[src/rtl/ram_param_pkg.sv]
// Shared definitions for the parametrised data RAM: clear-sequencer state
// encoding, a constant clog2 helper and the default datapath geometry.
package ram_param_pkg;

  // Default geometry: the 64-byte data RAM this block replaces.
  localparam int unsigned DATA_W_DEF = 8;
  localparam int unsigned ADDR_W_DEF = 8;
  localparam int unsigned DEPTH_DEF  = 64;

  // Clear sequencer states; busy is exactly (state == ST_CLEAR).
  typedef enum logic [0:0] {
    ST_IDLE  = 1'b0,
    ST_CLEAR = 1'b1
  } clr_state_t;

  // Ceiling log2 for elaboration-time width calculations.
  function automatic int unsigned clog2(input int unsigned n);
    int unsigned r;
    r = 0;
    for (int unsigned i = 0; i < 32; i++) begin
      if ((64'd1 << i) < 64'(n)) r = i + 1;
    end
    return r;
  endfunction

endpackage

[src/rtl/ram_clear_seq.sv]
// Clear sequencer: walks clr_ptr over 0..DEPTH-1 after reset or a clear
// request, one entry per cycle, and reports busy while sweeping.
// Ports:
//   clk, reset    clock, synchronous active-high reset
//   clear_req     one-cycle request to start a sweep (honoured in idle)
//   busy          high while the sweep runs
//   clr_we        array write enable for the zeroing write
//   clr_addr      entry being zeroed this cycle
module ram_clear_seq
  import ram_param_pkg::*;
#(
  parameter int unsigned DEPTH = DEPTH_DEF,
  localparam int unsigned PTR_W = clog2(DEPTH)
) (
  input  logic             clk,
  input  logic             reset,
  input  logic             clear_req,
  output logic             busy,
  output logic             clr_we,
  output logic [PTR_W-1:0] clr_addr
);

  localparam logic [PTR_W-1:0] LAST = PTR_W'(DEPTH - 1);

  clr_state_t       state;
  logic [PTR_W-1:0] clr_ptr;

  // Sweep FSM; the pointer parks at 0 so it never runs past DEPTH-1.
  always_ff @(posedge clk) begin
    if (reset) begin
      state   <= ST_CLEAR;
      clr_ptr <= '0;
    end else begin
      case (state)
        ST_IDLE: begin
          clr_ptr <= '0;
          if (clear_req) state <= ST_CLEAR;
        end
        ST_CLEAR: begin
          if (clr_ptr == LAST) begin
            state   <= ST_IDLE;
            clr_ptr <= '0;
          end else begin
            clr_ptr <= clr_ptr + PTR_W'(1);
          end
        end
        default: begin
          state   <= ST_IDLE;
          clr_ptr <= '0;
        end
      endcase
    end
  end

  assign busy     = (state == ST_CLEAR);
  // The reset edge itself does not zero an entry; the sweep restarts at 0.
  assign clr_we   = busy & ~reset;
  assign clr_addr = clr_ptr;

endmodule

[src/rtl/ram_param.sv]
// Parametrised single-port synchronous data RAM with byte strobes,
// registered read + valid, out-of-range error pulse and a hardware clear.
// Ports:
//   clk, reset     clock, synchronous active-high reset (starts a clear)
//   mem_write      write request; write_strb selects byte lanes
//   mem_read       read request; data appears next cycle with read_valid
//   address        word address, checked against DEPTH on all ADDR_W bits
//   write_data     write data
//   write_strb     byte-lane enables
//   clear_req      one-cycle request to zero the whole array
//   mem_data_out   registered read data (0 when not reading)
//   read_valid     high the cycle after an accepted read
//   addr_err       one-cycle pulse after an access with address >= DEPTH
//   busy           clear sweep in progress; accesses are ignored
// DATA_W must be a multiple of 8 and 1 < DEPTH <= 2**ADDR_W.
module ram_param
  import ram_param_pkg::*;
#(
  parameter int unsigned DATA_W = DATA_W_DEF,
  parameter int unsigned ADDR_W = ADDR_W_DEF,
  parameter int unsigned DEPTH  = DEPTH_DEF
) (
  input  logic                clk,
  input  logic                reset,
  input  logic                mem_write,
  input  logic                mem_read,
  input  logic [ADDR_W-1:0]   address,
  input  logic [DATA_W-1:0]   write_data,
  input  logic [DATA_W/8-1:0] write_strb,
  input  logic                clear_req,
  output logic [DATA_W-1:0]   mem_data_out,
  output logic                read_valid,
  output logic                addr_err,
  output logic                busy
);

  localparam int unsigned STRB_W = DATA_W / 8;
  localparam int unsigned IDX_W  = clog2(DEPTH);

  logic [DATA_W-1:0] mem [DEPTH];

  logic             clr_we;
  logic [IDX_W-1:0] clr_addr;
  logic             in_range_c;
  logic             accept_c;
  logic [IDX_W-1:0] idx_c;

  ram_clear_seq #(
    .DEPTH (DEPTH)
  ) u_clear_seq (
    .clk       (clk),
    .reset     (reset),
    .clear_req (clear_req),
    .busy      (busy),
    .clr_we    (clr_we),
    .clr_addr  (clr_addr)
  );

  // One extra bit so DEPTH == 2**ADDR_W still compares correctly.
  assign in_range_c = ({1'b0, address} < (ADDR_W + 1)'(DEPTH));
  assign accept_c   = ~busy & ~reset;
  assign idx_c      = address[IDX_W-1:0];

  // Array: sweep writes take priority; accesses are blocked while busy.
  always_ff @(posedge clk) begin
    if (clr_we) begin
      mem[clr_addr] <= '0;
    end else if (accept_c && mem_write && in_range_c) begin
      for (int i = 0; i < STRB_W; i++) begin
        if (write_strb[i]) mem[idx_c][8*i +: 8] <= write_data[8*i +: 8];
      end
    end
  end

  // Registered read port; sampling mem here gives read-before-write.
  always_ff @(posedge clk) begin
    if (reset || busy) begin
      mem_data_out <= '0;
      read_valid   <= 1'b0;
      addr_err     <= 1'b0;
    end else begin
      read_valid   <= mem_read;
      mem_data_out <= (mem_read && in_range_c) ? mem[idx_c] : '0;
      addr_err     <= (mem_read | mem_write) & ~in_range_c;
    end
  end

endmodule

[config.mk]
export PLATFORM = ihp-sg13g2
export DESIGN_NAME = ram_param
export DESIGN_NICKNAME = d
export VERILOG_FILES = /design/src/rtl/ram_param_pkg.sv /design/src/rtl/ram_clear_seq.sv /design/src/rtl/ram_param.sv
export SDC_FILE = /design/constraint.sdc
export NUM_CORES = 1
export LEC_CHECK = 0
export BUFFER_PORTS_ARGS = -buffer_cell sg13g2_buf_2
export CORE_ASPECT_RATIO = 1.5
export CORE_MARGIN = 20
export CORE_UTILIZATION = 48
export DETAILED_ROUTE_END_ITERATION = 8
export GPL_TIMING_DRIVEN = 0
export PLACE_DENSITY = 0.76
export SLEW_MARGIN = 30
export SYNTH_ARGS = -nofsm -noshare
export SYNTH_HDL_FRONTEND = slang
export SYNTH_SLANG_ARGS = --single-unit
[constraint.sdc]
create_clock -name clk -period 3.9 [get_ports clk]
set_clock_uncertainty 0.05 [all_clocks]
set_input_delay 0.195 -clock clk [delete_from_list [all_inputs] [get_ports clk]]
set_output_delay 0.195 -clock clk [all_outputs]
set_load 0.02 [all_outputs]
==> results.sh <==
export IMPL_clock_latency_ns=0.33
export IMPL_grt_max_degree=17
export IMPL_critPathCaptureType="flip-flop"
export IMPL_cts_resized_gates=0
export IMPL_failed_checks="fanout limit"
export IMPL_rr_worst_depth=12
export IMPL_path_clk_slew_ns=0.02
export IMPL_tns_ns=0
export IMPL_finalHoldViolCount=0
export IMPL_drt_vias_per_instance=6.81
export IMPL_area_growth_pct=20.5
export IMPL_root_buffer="buf_16"
export IMPL_slew_headroom_pct=71.5
export IMPL_netSwitchingFraction_pct=15.0
export IMPL_cts_tree="built"
export IMPL_critPathMaxFanout=8
export IMPL_syn_area_um2=45800
export IMPL_chipHeight_um=418
export IMPL_drtIter0Drc=1234
export IMPL_drive_gt1_share_pct=10.7
export IMPL_min_from="write_data[7]"
export IMPL_synth_top_area_share_pct=56.6
export IMPL_rows=99
export IMPL_finalNetCount=2454
export IMPL_p_seq_share_pct=55.8
export IMPL_final_cell_mix="mux2_1, dfrbpq_1, tiehi"
export IMPL_dieArea_um2=122000
export IMPL_clock_sinks=529
export IMPL_grt_usage_pct=12.1
export IMPL_overflow=0
export IMPL_avgSynthCellArea_um2=27.2
export IMPL_required_ns=4.01
export IMPL_antenna_found_initial=2
export IMPL_min_path_type="in2reg"
export IMPL_postRouteAntennaNets=0
export IMPL_drv_fanout=1
export IMPL_htree_levels=4
export IMPL_criticalPathCategory="in2reg"
export IMPL_p_comb_share_pct=3.4
export IMPL_syn_inst=1680
export IMPL_die_x_um=292
export IMPL_r2r_end="mem[57][0]"
export IMPL_drc=0
export IMPL_drv_slew=0
export IMPL_dp_cells=2342
export IMPL_stdcell_count=2445
export IMPL_finalCritPeriodShare_pct=75.1
export IMPL_portBuffers=25
export IMPL_rsz0062_at_grt="false"
export IMPL_pin_count=33
export IMPL_worst_pin_slew_ns=0.714
export IMPL_synth_seq_cells=529
export IMPL_start_kind="input port"
export IMPL_yosysSeqAreaShare_pct=56.6
export IMPL_p_leak_nw=2840
export IMPL_switchingPower_mw=1.97
export IMPL_period_needed_ns=2.93
export IMPL_cap_violations=0
export IMPL_synthDistinctLibCells=37
export IMPL_routedWlPerCell_um=46.7
export IMPL_setup_viol=0
export IMPL_vias=16700
export IMPL_yosysTopAreaCell="dfrbpq_1"
export IMPL_n_tap_cell=0
export IMPL_core_area_um2=94100
export IMPL_yosysWarnings=1
export IMPL_first_pass_iters=5
export IMPL_yosys_top_cells_area="dfrbpq_1, mux2_1, mux4_1"
export IMPL_final_common_cell="mux2_1"
export IMPL_crit_reg2reg_launch="u_clear_seq.busy"
export IMPL_status="finished with violations"
export IMPL_final_util_pct=58.6
export IMPL_holdPathEnd="mem[1][7]"
export IMPL_p_clk_share_pct=40.8
export IMPL_ir_worst_vdd_mv=6.42
export IMPL_fmax_ghz=0.342
export IMPL_gp_congestion=0.558
export IMPL_place_hpwl_mm=87.9
export IMPL_powerDensity_nw_per_um2=239
export IMPL_clockBufferDepth=3
export IMPL_grt_pass1_wl_mm=158
export IMPL_start_util_pct=48.6
export IMPL_drt_wl_total_mm=114
export IMPL_grt_pass1_vias=16800
export IMPL_critPathArrivalTime_ns=3.04
export IMPL_rrSetupSlack_ns=1.16
export IMPL_n_antenna_cell=0
export IMPL_cts_buffers=84
export IMPL_internal_power_mw=11.2
export IMPL_hold_depth=4
flip-flops by register name (all words and copies together), names as in the netlist:
signal	flops
mem_data_out	8
read_valid	1
mem	512
u_clear_seq.clr_addr	6
u_clear_seq.busy	1
addr_err	1
cell usage after synthesis:
master / count
a21o_1: 12
a21oi_1: 28
a221oi_1: 8
a22oi_1: 4
and2_1: 15
and3_1: 1
and4_1: 3
buf_1: 74
buf_16: 2
buf_2: 101
buf_4: 8
buf_8: 11
dfrbpq_1: 529
inv_1: 5
inv_2: 1
mux2_1: 542
mux2_2: 3
mux4_1: 146
nand2_1: 34
nand2_2: 10
nand2b_1: 17
nand3_1: 9
nand3b_1: 2
nand4_1: 10
nor2_1: 48
nor2b_1: 2
nor3_1: 14
nor3_2: 1
nor4_1: 13
nor4_2: 2
o21ai_1: 10
or2_1: 7
or3_1: 1
or4_1: 1
tiehi: 1
xnor2_1: 4
xor2_1: 1
logic make-up after synthesis:
| family | Yosys count | synth area share [%] |
|---|---|---|
| other | 1 | 0.0159 |
| and+or+nand+nor | 190 | 3.72 |
| AOI/OAI and AO/OA | 62 | 1.43 |
| xor gates and xnor gates | 5 | 0.159 |
| DFF | 529 | 56.6 |
| buffers and inverters | 202 | 4.27 |
| muxes | 691 | 33.8 |
how the worst max path moves through the flow:
stage / startpoint / to / slack [ns] / cells past startpoint
4_1_cts: address[2] / mem_data_out[5] / 1.10 / 10
5_1_grt: address[2] / mem_data_out[5] / 0.94 / 10
3_5_place_dp: address[2] / mem_data_out[5] / 0.72 / 10
3_3_place_gp: address[1] / mem_data_out[7] / 1.50 / 7
6_report: address[1] / mem_data_out[7] / 0.97 / 10
2_1_floorplan: u_clear_seq.busy / mem[48][0] / 2.37 / 9
cell type report:
class                   count  area, um^2
clock inverters             1        5.44
inverters                   6        34.5
multi-input cells         948       17900
flip-flops and latches    529       25900
plain buffers             196        1920
repair buffers            138        1080
fillers                  4443       39000
tie cells                 529        3840
clock buffers              98        4450
layer usage:
metal   track usage (%)  wire, um
Metal2             30.7     58000
Metal4             2.91     12400
Metal3             16.5     43300
Metal5           0.0450       382
power by group through the flow:
stage	Sequential, mW	Combinational, mW	Clock [mW]
2_1_floorplan	7.41	0.314	0
3_3_place_gp	7.41	0.404	0
3_5_place_dp	7.41	0.436	0
4_1_cts	7.35	0.439	5.36
5_1_grt	7.35	0.478	5.55
6_report	7.35	0.453	5.38
critical path, cell delays in order:
cell	delay (ns)
buf_2	0.10
buf_2	0.12
buf_1	0.29
buf_2	0.23
buf_1	0.38
buf_1	0.34
buf_1	0.48
mux2_1	0.28
a221oi_1	0.37
a221oi_1	0.24
stage by stage:
stage	instance area (um^2)	setup WS, ns	hold WS, ns	total power [mW]
5_1_grt	55100	0.941	0.171	13.4
4_1_cts	55100	1.10	0.162	13.2
2_1_floorplan	49600	2.37	0.232	7.73
6_report	55100	0.973	0.256	13.2
3_5_place_dp	50600	0.717	0.259	7.85
3_3_place_gp	49800	1.50	0.258	7.82
timing repair:
item                                    4_1_cts  5_1_grt
hold buffers                                  4        0
setup buffers                                 0        0
endpoints found under the setup margin        0        0
endpoints found under the hold margin         3        0
Note: power is estimated with default switching activity, not from simulation.
